`src/rtl/sw_in_pkg.sv`:
```
`default_nettype none
// ============================================================================
// Module      : sw_in_pkg
// Description : Shared types and helpers for the switch input port.
// Revision    : 1.0 - initial release
// ============================================================================
package sw_in_pkg;

    typedef enum logic [1:0] {
        IDLE = 2'd0,
        RECV = 2'd1,
        DROP = 2'd2
    } state_t;

    localparam int unsigned MIN_PKT_LEN = 2;

    // Pointers carry one extra wrap bit, so the masked difference is the occupancy.
    function automatic logic [31:0] free_space(
        input logic [31:0] depth,
        input logic [31:0] wr_ptr,
        input logic [31:0] rd_ptr
    );
        logic [31:0] used;
        used = (wr_ptr - rd_ptr) & ((depth << 1) - 32'd1);
        return depth - used;
    endfunction

endpackage
`default_nettype wire

```
`src/rtl/sw_pkt_fifo.sv`:
```
`default_nettype none
// ============================================================================
// Module      : sw_pkt_fifo
// Description : Packet FIFO with speculative write, commit, rewind and pop.
// Revision    : 1.0 - initial release
// ============================================================================
module sw_pkt_fifo
    import sw_in_pkg::*;
#(
    parameter int unsigned WIDTH = 10,
    parameter int unsigned DEPTH = 16
) (
    input  logic                  clk,
    input  logic                  rst_n,
    input  logic                  wr_en,
    input  logic [WIDTH-1:0]      wr_data,
    input  logic                  commit,
    input  logic                  rewind,
    input  logic                  pop,
    output logic [WIDTH-1:0]      rd_data,
    output logic                  rd_valid,
    output logic [$clog2(DEPTH):0] free_now,
    output logic [$clog2(DEPTH):0] free_next
);

    localparam int unsigned c_PTR_W = $clog2(DEPTH) + 1;
    localparam int unsigned c_IDX_W = c_PTR_W - 1;

    logic [WIDTH-1:0]   r_mem [DEPTH];
    logic [c_PTR_W-1:0] r_wr_ptr;
    logic [c_PTR_W-1:0] r_cmt_ptr;
    logic [c_PTR_W-1:0] r_rd_ptr;
    logic [c_PTR_W-1:0] w_wr_next;
    logic [c_PTR_W-1:0] w_cmt_next;
    logic [c_PTR_W-1:0] w_rd_next;

    always_comb begin
        w_wr_next  = r_wr_ptr;
        w_cmt_next = r_cmt_ptr;
        w_rd_next  = r_rd_ptr;
        if (rewind) begin
            w_wr_next = r_cmt_ptr;
        end else if (wr_en) begin
            w_wr_next = r_wr_ptr + c_PTR_W'(1);
        end
        // Committing takes the post-write pointer so the final word is included.
        if (commit) begin
            w_cmt_next = w_wr_next;
        end
        if (pop) begin
            w_rd_next = r_rd_ptr + c_PTR_W'(1);
        end
    end

    always_ff @(posedge clk or negedge rst_n) begin
        if (!rst_n) begin
            r_wr_ptr  <= '0;
            r_cmt_ptr <= '0;
            r_rd_ptr  <= '0;
        end else begin
            r_wr_ptr  <= w_wr_next;
            r_cmt_ptr <= w_cmt_next;
            r_rd_ptr  <= w_rd_next;
        end
    end

    always_ff @(posedge clk) begin
        if (wr_en && !rewind) begin
            r_mem[r_wr_ptr[c_IDX_W-1:0]] <= wr_data;
        end
    end

    assign rd_valid  = (r_rd_ptr != r_cmt_ptr);
    assign rd_data   = rd_valid ? r_mem[r_rd_ptr[c_IDX_W-1:0]] : '0;
    assign free_now  = c_PTR_W'(free_space(32'(DEPTH), 32'(r_wr_ptr), 32'(r_rd_ptr)));
    assign free_next = c_PTR_W'(free_space(32'(DEPTH), 32'(w_wr_next), 32'(w_rd_next)));

endmodule
`default_nettype wire

```
`src/rtl/sw_input_port.sv`:
```
`default_nettype none
// ============================================================================
// Module      : sw_input_port
// Description : Switch ingress port: frames enable bursts into packets,
//               drops bad ones, and streams committed packets to the fabric.
// Revision    : 1.0 - initial release
// ============================================================================
module sw_input_port
    import sw_in_pkg::*;
#(
    parameter int unsigned DATA_W      = 8,
    parameter int unsigned FIFO_DEPTH  = 16,
    parameter int unsigned MAX_PKT_LEN = 8
) (
    input  logic              clk,
    input  logic              rst_n,
    input  logic [DATA_W-1:0] data_in,
    input  logic              sw_enable_in,
    output logic              read_out,
    output logic [DATA_W-1:0] out_data,
    output logic              out_sop,
    output logic              out_eop,
    output logic              out_valid,
    input  logic              out_ready,
    output logic              drop_pulse,
    output logic [15:0]       pkt_count
);

    localparam int unsigned c_PTR_W = $clog2(FIFO_DEPTH) + 1;
    localparam int unsigned c_LEN_W = $clog2(MAX_PKT_LEN + 1);

    typedef struct packed {
        logic              sop;
        logic              eop;
        logic [DATA_W-1:0] data;
    } fifo_entry_t;

    state_t             r_state;
    state_t             w_state_next;
    logic [DATA_W-1:0]  r_stage_data;
    logic               r_stage_sop;
    logic [c_LEN_W-1:0] r_len;
    logic [c_LEN_W-1:0] w_len_next;
    logic               r_read_out;
    logic               r_drop_pulse;
    logic [15:0]        r_pkt_count;
    logic               w_wr_en;
    logic               w_wr_eop;
    logic               w_commit;
    logic               w_rewind;
    logic               w_stage_load;
    logic               w_drop;
    logic               w_pop;
    logic               w_rd_valid;
    fifo_entry_t        w_wr_entry;
    fifo_entry_t        w_rd_entry;
    logic [c_PTR_W-1:0] w_free_now;
    logic [c_PTR_W-1:0] w_free_next;

    always_comb begin
        w_state_next = r_state;
        w_len_next   = r_len;
        w_wr_en      = 1'b0;
        w_wr_eop     = 1'b0;
        w_commit     = 1'b0;
        w_rewind     = 1'b0;
        w_stage_load = 1'b0;
        w_drop       = 1'b0;
        case (r_state)
            IDLE: begin
                if (sw_enable_in) begin
                    if (r_read_out) begin
                        w_state_next = DROP;
                    end else begin
                        w_state_next = RECV;
                        w_stage_load = 1'b1;
                        w_len_next   = c_LEN_W'(1);
                    end
                end
            end
            RECV: begin
                if (sw_enable_in) begin
                    if (r_len == c_LEN_W'(MAX_PKT_LEN) || w_free_now == '0) begin
                        w_rewind     = 1'b1;
                        w_state_next = DROP;
                    end else begin
                        w_wr_en      = 1'b1;
                        w_stage_load = 1'b1;
                        w_len_next   = r_len + c_LEN_W'(1);
                    end
                end else if (r_len >= c_LEN_W'(MIN_PKT_LEN)) begin
                    w_wr_en      = 1'b1;
                    w_wr_eop     = 1'b1;
                    w_commit     = 1'b1;
                    w_state_next = IDLE;
                end else begin
                    w_rewind     = 1'b1;
                    w_drop       = 1'b1;
                    w_state_next = IDLE;
                end
            end
            DROP: begin
                if (!sw_enable_in) begin
                    w_drop       = 1'b1;
                    w_state_next = IDLE;
                end
            end
            default: w_state_next = IDLE;
        endcase
    end

    // The staged word is held back one cycle so its eop bit is known when written.
    always_ff @(posedge clk or negedge rst_n) begin
        if (!rst_n) begin
            r_state      <= IDLE;
            r_stage_data <= '0;
            r_stage_sop  <= 1'b0;
            r_len        <= '0;
            r_read_out   <= 1'b0;
            r_drop_pulse <= 1'b0;
            r_pkt_count  <= '0;
        end else begin
            r_state      <= w_state_next;
            r_len        <= w_len_next;
            r_drop_pulse <= w_drop;
            r_read_out   <= (w_state_next != IDLE) || (32'(w_free_next) < MAX_PKT_LEN);
            if (w_stage_load) begin
                r_stage_data <= data_in;
                r_stage_sop  <= (r_state == IDLE);
            end
            if (w_commit) begin
                r_pkt_count <= r_pkt_count + 16'd1;
            end
        end
    end

    assign w_wr_entry = '{sop: r_stage_sop, eop: w_wr_eop, data: r_stage_data};
    assign w_pop      = w_rd_valid && out_ready;

    sw_pkt_fifo #(
        .WIDTH (DATA_W + 2),
        .DEPTH (FIFO_DEPTH)
    ) u_fifo (
        .clk       (clk),
        .rst_n     (rst_n),
        .wr_en     (w_wr_en),
        .wr_data   (w_wr_entry),
        .commit    (w_commit),
        .rewind    (w_rewind),
        .pop       (w_pop),
        .rd_data   (w_rd_entry),
        .rd_valid  (w_rd_valid),
        .free_now  (w_free_now),
        .free_next (w_free_next)
    );

    assign read_out   = r_read_out;
    assign out_valid  = w_rd_valid;
    assign out_data   = w_rd_entry.data;
    assign out_sop    = w_rd_entry.sop;
    assign out_eop    = w_rd_entry.eop;
    assign drop_pulse = r_drop_pulse;
    assign pkt_count  = r_pkt_count;

endmodule
`default_nettype wire

```
`config.mk`:
```
export PLATFORM = ihp-sg13g2
export DESIGN_NAME = sw_input_port
export DESIGN_NICKNAME = d
export VERILOG_FILES = /design/src/rtl/sw_in_pkg.sv /design/src/rtl/sw_pkt_fifo.sv /design/src/rtl/sw_input_port.sv
export SDC_FILE = /design/constraint.sdc
export NUM_CORES = 1
export LEC_CHECK = 0
export ABC_AREA = 1
export BUFFER_PORTS_ARGS = -buffer_cell sg13g2_buf_2
export CAP_MARGIN = 25
export CORE_UTILIZATION = 50
export CTS_CLUSTER_SIZE = 6
export DETAILED_ROUTE_END_ITERATION = 8
export PLACE_DENSITY = 0.69
export SYNTH_ARGS = -nofsm -noshare
export SYNTH_HDL_FRONTEND = slang
export SYNTH_SLANG_ARGS = --single-unit
```
`constraint.sdc`:
```
create_clock -name clk -period 3.8 [get_ports clk]
set_input_delay 0.19 -clock clk [delete_from_list [all_inputs] [get_ports clk]]
set_output_delay 0.19 -clock clk [all_outputs]
set_load 0.05 [all_outputs]
```
==> flow_summary.yaml, run 1 <==
finish:
  antenna_cells: 0
  fin_area_sq_um: 21900
  nNetsFinal: 1427
  layout_commonest_cell: "o21ai_1"
  area_delta_synth_final_pct: 20.0
  post_route_cells_drive_above_1_share: 0.0888
  fillCellCount: 1850
  layout_common_cells: "245 x o21ai_1, 208 x dfrbpq_1, 201 x nand2_1"
clocking:
  clkSinkCount: 208
  clockBufferDepth: 3
  ctsResizeCount: 0
  root_buffer: "buf_8"
  h-tree-depth: 3
  cts_tree: "built"
  cts_made_buffers: 44
  clkTransAtPathRegs_ps: 20
  postCtsSetupBuffers: 0
  clk_latency_ps: 310
  holdBufCountCts: 0
logic_synthesis:
  ys_ff_latch: 208
  synthFlopType: "dfrbpq_1"
  syn_inst: 1146
  yosysSeqAreaShare: 0.559
  ys_types: 36
  yosys_warnings: 1
  synth.avg_cell_area_sq_um: 15.9
  synthesis.area_sq_um: 18200
floorplanning:
  start_util: 0.506
  core_area_sq_um: 36000
  pin_count: 41
  die_w_um: 226
  rows: 50
  die_area_sq_um: 51100
  n_tap_cell: 0
  die_y_um: 226
grt:
  grt_usage: 0.0907
  antenna_found_initial: 0
  grt_pass1_wl_um: 54500
  grt_start_max_net_pins: 9
  grt_remaining_overflow: 0
  grt_pass1_vias: 8353
power:
  ir_drop_mv: 5.91
  leakage_nw: 1020
  power_density_nw_per_um2: 419
setup_path:
  crit_required_ps: 3610
  crit_fanout: 8
  path_class: "register to output port"
  end_kind: "output port"
  critPathLaunchType: "register"
  cp_data_arrival_time_ps: 2120
route:
  metal4_length_um: 1010
  firstDrtPassIters: 4
  wl_metal3_um: 16500
  drc: 0
  antenna_left: 0
  drt_wl_total_um: 34800
  drtIter0Drc: 379
  vias: 8236
  drt-vias-per-instance: 5.80
  routedWlPerCell_um: 24.5
  wl_metal2_um: 17300
outcome:
  status: "complete, no violations"
sta:
  fmax_mhz: 433
  slew_viol_final: 0
  setup-tns-final_ps: 0
  finClkSkew_ps: 9.99
  finalCriticalPeriod_ps: 2310
  hold_viol_final: 0
  relSlewSlack: 0.831
  setup_viol: 0
  worst_slew_pin_slew_ps: 423
  layout_worst_path_cycle_share: 0.608
  drv_fanout: 0
  rsz0062_at_grt: "no"
placement:
  dpl.hpwl_um: 26100
  place_area_sq_um: 19800
  port_buffers: 40
  gp_congestion: 0.504
worst_hold_path:
  hold_class: "input pin to register"
flow_run:
  drv_cap: 0
## critical path, stage by stage, from the launching register on
cell	delay, ps
dfrbpq_1	250
inv_1	150
buf_1	210
buf_1	220
buf_1	180
a21o_1	100
a21oi_1	30
o21ai_1	100
nand3_1	160
a21oi_1	220
buf_2	200
## final timing paths
| kind | start | endpoint | slack, ps | depth (start not counted) |
|---|---|---|---|---|
| setup / recovery | u_fifo.r_rd_ptr[0] | out_eop | 1490 | 10 |
| hold / removal | data_in[2] | r_stage_data[2] | 50 | 3 |
| setup reg to reg | u_fifo.r_wr_ptr[1] | u_fifo.r_mem[6][1] | 1680 | 13 |
| hold reg to reg | pkt_count[15] | pkt_count[15] | 270 | 1 |
| max in group asynchronous | rst_n | u_fifo.r_rd_ptr[2] | 3000 | 4 |
| min in group asynchronous | rst_n | pkt_count[2] | 130 | 1 |
## synth_stat cells (all sizes together) (4+ instances only)
library cell / count / area share
nor2b: 8 / 0.0050
nor2: 40 / 0.017
nand3: 45 / 0.022
xor2: 10 / 0.0080
buf: 87 / 0.039
dfrbpq: 208 / 0.56
a21o: 27 / 0.019
nor3: 4 / 0.0024
nand4: 5 / 0.0030
xnor2: 15 / 0.012
nand2: 216 / 0.089
a21oi: 109 / 0.055
and2: 9 / 0.0046
nand2b: 5 / 0.0028
o21ai: 245 / 0.12
inv: 100 / 0.031
## state kept, by name, indices dropped and copies added (netlist names)
register          count
r_state               2
u_fifo.r_rd_ptr       5
r_len                 4
u_fifo.r_mem        160
u_fifo.r_wr_ptr       5
r_stage_sop           1
u_fifo.r_cmt_ptr      5
pkt_count            16
r_stage_data          8
drop_pulse            1
read_out              1
## power by group
group | switching, mW | internal (mW)
Combinational | 1.68 | 0.776
Clock | 0.728 | 1.69
Sequential | 0.288 | 3.99
Total | 2.70 | 6.46
## area by class of cell
class / count / area (sq um) / area share
clock inverter: 1 / 7.26 / 0.000332
tie: 160 / 1160 / 0.0531
clock buffer: 49 / 2030 / 0.0927
multi-input combinational: 750 / 6750 / 0.308
timing repair buffer: 151 / 1170 / 0.0534
inverter: 100 / 573 / 0.0262
sequential: 208 / 10200 / 0.466
## per-layer routing
metal	share of wire	global-route usage	vias to the layer above
Metal1	-	-	4340
Metal2	0.50	0.209	3732
Metal4	0.029	0.00129	2
Metal3	0.47	0.158	162
Metal5	0.00092	0	-
## kinds of logic (layout without fill, tap and decap cells)
kind of cell           after synthesis  after routing  synth area share
flip-flops                         208            208             0.559
buffers and inverters              187            301            0.0708
AO/OA/AOI/OAI                      387            387             0.199
XOR/XNOR                            25             25            0.0199
AND/OR/NAND/NOR                    336            336             0.149
other                                1            160          0.000398
multiplexers                         2              2           0.00199
## stage by stage
stage | utilization | total power, mW | setup WS [ps] | std cells | hold slack, ps
CTS | 0.607 | 9.17 | 1480 | 1419 | 30.5
floorplan | - | 5.96 | 2060 | 1305 | 268
finish | 0.607 | 9.16 | 1490 | 1419 | 52.6
global route | 0.607 | 9.58 | 1300 | 1419 | 22.9
global placement | 0.551 | 6.68 | 1780 | 1369 | 267
detailed placement | 0.551 | 6.72 | 1690 | 1369 | 272
No activity file was read; power rests on OpenSTA's default activity.
==> run 2, diff against run 1 <==
clock period = 2.3 ns   (was 3.8 ns; I/O delays follow)
==> run 2 against run 1 <==
  * Routed wire length rose by 0.48%
  * Sequential power rose by 66%
  * Power grew 66%
  * Critical endpoint is now out_data[0]
  * Highest routed layer unchanged
==> flow_summary.yaml, run 2 (synthesis results as in run 1) <==
finish:
  post_route_cells_drive_above_1_share: 0.0882
  layout_commonest_cell: "o21ai_1"
  area_delta_synth_final_pct: 21.2
  largest_reg_flops: 160
  fillCellCount: 1891
  finalNonFillerCells: 1440
  antenna_cells: 0
  layout_common_cells: "245 x o21ai_1, 208 x dfrbpq_1, 201 x nand2_1"
  nNetsFinal: 1448
placement:
  dpl.hpwl_um: 26300
  port_buffers: 40
  placed_cells: 1382
  gp_congestion: 0.493
power:
  swShare: 0.296
  ir_drop_mv: 15.6
  pwr-share-seq: 0.465
  intPower_mw: 10.7
  switchingPower_mw: 4.50
  clockPowerShare: 0.264
  p_comb_frac: 0.271
  power_density_nw_per_um2: 687
  leakage_nw: 1000
  total_power_mw: 15.2
setup_path:
  regToRegSetupSlack_ps: 230
  crit_required_ps: 2180
  cp_cell_sequence: "buf_1 -> buf_1 -> buf_1 -> buf_1 -> nand3_1 -> and2_1 -> a221oi_1 -> buf_2"
  critPathLaunchType: "register"
  cp_data_arrival_time_ps: 1970
  critPathSlowestCell: "dfrbpq_1"
  path_class: "register to output port"
  cp_common_cell: "buf_1"
  end_kind: "output port"
  reg2regPathDepth: 13
  slowest_delay_ps: 240
  worst-path-stages: 8
  crit_fanout: 8
  path_buf_inv: 5
  crit_family: "buffers and inverters"
  r2r-end: "u_fifo.r_mem[14][9]"
  rr_startpoint: "u_fifo.r_rd_ptr[1]"
sta:
  worst_slew_pin_slew_ps: 396
  finClkSkew_ps: 10.1
  setup_viol: 0
  layout_worst_path_cycle_share: 0.906
  setup-tns-final_ps: 0
  drv_fanout: 0
  relSlewSlack: 0.842
  rsz0062_at_grt: "no"
  fmax_mhz: 480
  hold_viol_final: 0
  slew_viol_final: 0
  finalCriticalPeriod_ps: 2080
worst_hold_path:
  hold_path_depth: 3
  hp-start: "data_in[7]"
  hold_end: "r_stage_data[7]"
  hold_class: "input pin to register"
route:
  routedWlPerCell_um: 24.3
  antenna_left: 0
  drt-vias-per-instance: 5.87
  vias: 8455
  drtIter0Drc: 486
  wl_metal2_um: 17500
  drc: 0
  wl_metal3_um: 16500
  drt_wl_total_um: 35000
  firstDrtPassIters: 5
  metal4_length_um: 1020
flow_run:
  drv_cap: 0
floorplanning:
  core_area_sq_um: 36000
  die_area_sq_um: 51100
  die_w_um: 226
  die_y_um: 226
  start_util: 0.506
  pin_count: 41
  rows: 50
  n_tap_cell: 0
clocking:
  clkSinkCount: 208
  root_buffer: "buf_8"
  cts_made_buffers: 44
  clkTransAtPathRegs_ps: 20
  postCtsSetupBuffers: 0
  clockBufferDepth: 3
  cts_tree: "built"
  clk_latency_ps: 300
  h-tree-depth: 3
grt:
  grt_pass1_wl_um: 55100
  grt_start_max_net_pins: 9
  antenna_found_initial: 0
  grt_remaining_overflow: 0
  grt_pass1_vias: 8463
  grt_usage: 0.0918
outcome:
  status: "complete, no violations"
run 2: cell types whose count changed in the layout (fill, tap and decap cells not counted):
cell	delta
buf_2	+1
dlygate4sd3_1	+8
buf_1	+12
run 2: worst max-delay path by stage:
stage	startpoint	end	slack (ps)
floorplan	pkt_count[1]	pkt_count[15]	560
global placement	u_fifo.r_wr_ptr[1]	u_fifo.r_mem[14][2]	330
detailed placement	u_fifo.r_wr_ptr[1]	u_fifo.r_mem[14][1]	290
CTS	u_fifo.r_rd_ptr[3]	out_data[2]	210
global route	u_fifo.r_rd_ptr[0]	out_data[0]	60
finish	u_fifo.r_rd_ptr[3]	out_data[0]	220
run 2: metal layers:
metal,vias up,track usage,share of wire
Metal3,190,0.156,0.47
Metal4,8,0.000686,0.029
Metal1,4390,-,-
Metal2,3867,0.217,0.50
Metal5,-,0,0.0019
run 2: what timing repair did:
action                                  in CTS  in global routing
hold endpoints to repair                     8                  0
hold buffers                                 8                  0
endpoints found under the setup margin       0                  0
resized for setup                            0                  0
run 2: metrics by stage:
step	instance area (sq um)	utilization	hold slack [ps]	setup slack (ps)
floorplan	19400	-	212	563
global placement	19900	0.554	267	331
detailed placement	19900	0.554	276	291
CTS	22100	0.614	1.23	211
global route	22100	0.614	2.00	61.0
finish	22100	0.614	21.6	216
run 2: area by class of cell:
type	instances	area [sq um]	share of cell area
clock buffers	49	2030	0.0917
multi-input cells	750	6750	0.305
inverters	100	573	0.0259
repair buffers	172	1400	0.0631
flip-flops and latches	208	10200	0.461
tie cells	160	1160	0.0525
clock inverters	1	7.26	0.000328
run 2: worst reg2reg max path: stages, from the launching register on:
cell	delay, ps
dfrbpq_1	300
inv_2	60
nor2_1	60
nor2_1	40
nand2_1	40
nor2b_1	50
nand2_2	40
nand4_1	280
nand2_2	100
nand2_2	80
nor2_1	240
nand2_1	320
buf_1	200
o21ai_1	120
run 2: power groups by stage:
stage	Combinational, mW	Sequential (mW)	Clock (mW)
after floorplan	2.88	6.96	0
after global placement	3.99	7.08	0
after detailed placement	4.05	7.10	0
after CTS	4.08	7.07	4.04
after global routing	4.57	7.16	4.17
final	4.11	7.07	4.01
==> run 3, diff against run 2 <==
CTS_CLUSTER_DIAMETER = 200   (was default)
PLACE_DENSITY = 0.72   (was 0.69)
SLEW_MARGIN = 5   (was default)
clock period = 1.7 ns   (was 2.3 ns; I/O delays follow)
==> run 3 against run 2 <==
  * Register-to-register slack worse by 210 ps
  * Global-route usage up 0.42 points
  * First-iteration DRC count up 11%
  * Setup slack worse by 200 ps
  * Clock-buffer cell count up 7
  * Flip-flop and latch count unchanged
  * Largest cell class unchanged
==> flow_summary.yaml, run 3 (synthesis results as in run 1) <==
sta:
  fmax_mhz: 594
  whs_ps: 274
  worst_slew_pin_slew_ps: 308
  drv_fanout: 0
  hold_viol_final: 0
  setup_slack_ps: 15.5
  rsz0062_at_grt: "yes"
  finClkSkew_ps: 8.84
  finalCriticalPeriod_ps: 1680
  layout_worst_path_cycle_share: 0.991
  setup_viol: 0
  relSlewSlack: 0.877
  slew_viol_final: 0
floorplanning:
  die_w_um: 226
  die_area_sq_um: 51100
  die_y_um: 226
  rows: 50
  start_util: 0.506
  pin_count: 41
  core_area_sq_um: 36000
  n_tap_cell: 0
grt:
  grt_pass1_vias: 8677
  grt_start_max_net_pins: 9
  grt_remaining_overflow: 0
  antenna_found_initial: 0
  grt_usage: 0.0959
  grt_pass1_wl_um: 57500
placement:
  dpl.hpwl_um: 27300
  dpl_worst_slack_ps: -90.6
  port_buffers: 40
  gp_congestion: 0.493
power:
  leakage_nw: 958
  switchingPower_mw: 6.45
  pwr-share-seq: 0.437
  intPower_mw: 15.5
  total_power_mw: 22.0
  ir_drop_mv: 12.5
  swShare: 0.293
  power_density_nw_per_um2: 935
  clockPowerShare: 0.250
  p_comb_frac: 0.313
setup_path:
  critPathLaunchType: "register"
  end_kind: "register"
  crit_fanout: 5
  crit_required_ps: 1870
  path_class: "register to register"
  cp_data_arrival_time_ps: 1850
finish:
  fillCellCount: 1714
  antenna_cells: 0
  nNetsFinal: 1500
  layout_commonest_cell: "o21ai_1"
  layout_common_cells: "245 x o21ai_1, 199 x dfrbpq_1, 192 x nand2_1"
  largest_reg_flops: 160
  area_delta_synth_final_pct: 28.9
  post_route_cells_drive_above_1_share: 0.165
clocking:
  clkTransAtPathRegs_ps: 20
  clockBufferDepth: 3
  cts_tree: "built"
  clk_latency_ps: 300
  h-tree-depth: 3
  clkSinkCount: 208
  root_buffer: "buf_8"
  cts_made_buffers: 44
route:
  firstDrtPassIters: 5
  routedWlPerCell_um: 24.9
  drt-vias-per-instance: 5.82
  drt_wl_total_um: 37400
  drtIter0Drc: 539
  antenna_left: 0
  drc: 0
  vias: 8727
outcome:
  status: "complete, no violations"
worst_hold_path:
  hold_class: "register to register"
flow_run:
  drv_cap: 0
## run 3: final cells by class
class | instances | area [sq um] | area share
Timing Repair Buffer | 224 | 2580 | 0.110
Multi-Input combinational cell | 750 | 6870 | 0.292
Sequential cell | 208 | 10200 | 0.434
Clock inverter | 1 | 7.26 | 0.000309
Tie cell | 160 | 1160 | 0.0494
Inverter | 100 | 597 | 0.0254
Clock buffer | 56 | 2080 | 0.0884
## run 3: critical path, cell delays in order (launching register included)
cell and delay, ps:
dfrbpq_2 230, xor2_1 170, nor4_1 90, nand2b_2 40, nand2_2 60, nor2_2 90, nand2_2 80, nor2_2 90
xnor2_1 150, inv_1 90, buf_1 90, xnor2_1 90, nand2b_1 100, nand2_1 60, nand2_1 40, nand3_1 80
## run 3: path summary, 6_finish.rpt
kind                       depth (start not counted)            endpoint  slack, ps               start
setup / recovery                                  15            read_out         20  u_fifo.r_rd_ptr[3]
hold / removal                                     1       pkt_count[15]        270       pkt_count[15]
setup reg to reg                                  15            read_out         20  u_fifo.r_rd_ptr[3]
hold reg to reg                                    1       pkt_count[15]        270       pkt_count[15]
max in group asynchronous                          4  u_fifo.r_rd_ptr[0]        860               rst_n
min in group asynchronous                          2        pkt_count[7]        350               rst_n
## run 3: stage by stage
stage / TNS (ps) / utilization / instance area [sq um] / std cells
2_1_floorplan: 0 / - / 19400 / 1305
3_3_place_gp: -78.4 / 0.563 / 20300 / 1407
3_5_place_dp: -90.6 / 0.563 / 20300 / 1407
4_1_cts: -2.43 / 0.634 / 22800 / 1477
5_1_grt: -436 / 0.652 / 23500 / 1499
6_report: 0 / 0.652 / 23500 / 1499
## run 3: repair_timing
action / in CTS / in global routing
pin swaps: 12 / 57
gates resized for setup: 61 / 92
hold endpoints to repair: 12 / 0
setup buffers: 2 / 23
hold buffers: 11 / 0
setup endpoints to repair: 11 / 91
## run 3: power by group through the flow
| stage | registers, mW | logic [mW] | clock network [mW] |
|---|---|---|---|
| floorplan | 9.42 | 3.90 | 0 |
| global placement | 9.56 | 5.47 | 0 |
| detailed placement | 9.59 | 5.59 | 0 |
| CTS | 9.57 | 6.09 | 5.51 |
| global route | 9.70 | 7.51 | 5.71 |
| finish | 9.59 | 6.89 | 5.49 |
## run 3: layer usage
layer	part of all wire	track usage	wire (um)	vias up
Metal5	0	0	0	-
Metal4	0.037	0.00120	1370	0
Metal2	0.51	0.234	19200	4012
Metal1	-	-	-	4506
Metal3	0.45	0.157	16800	209
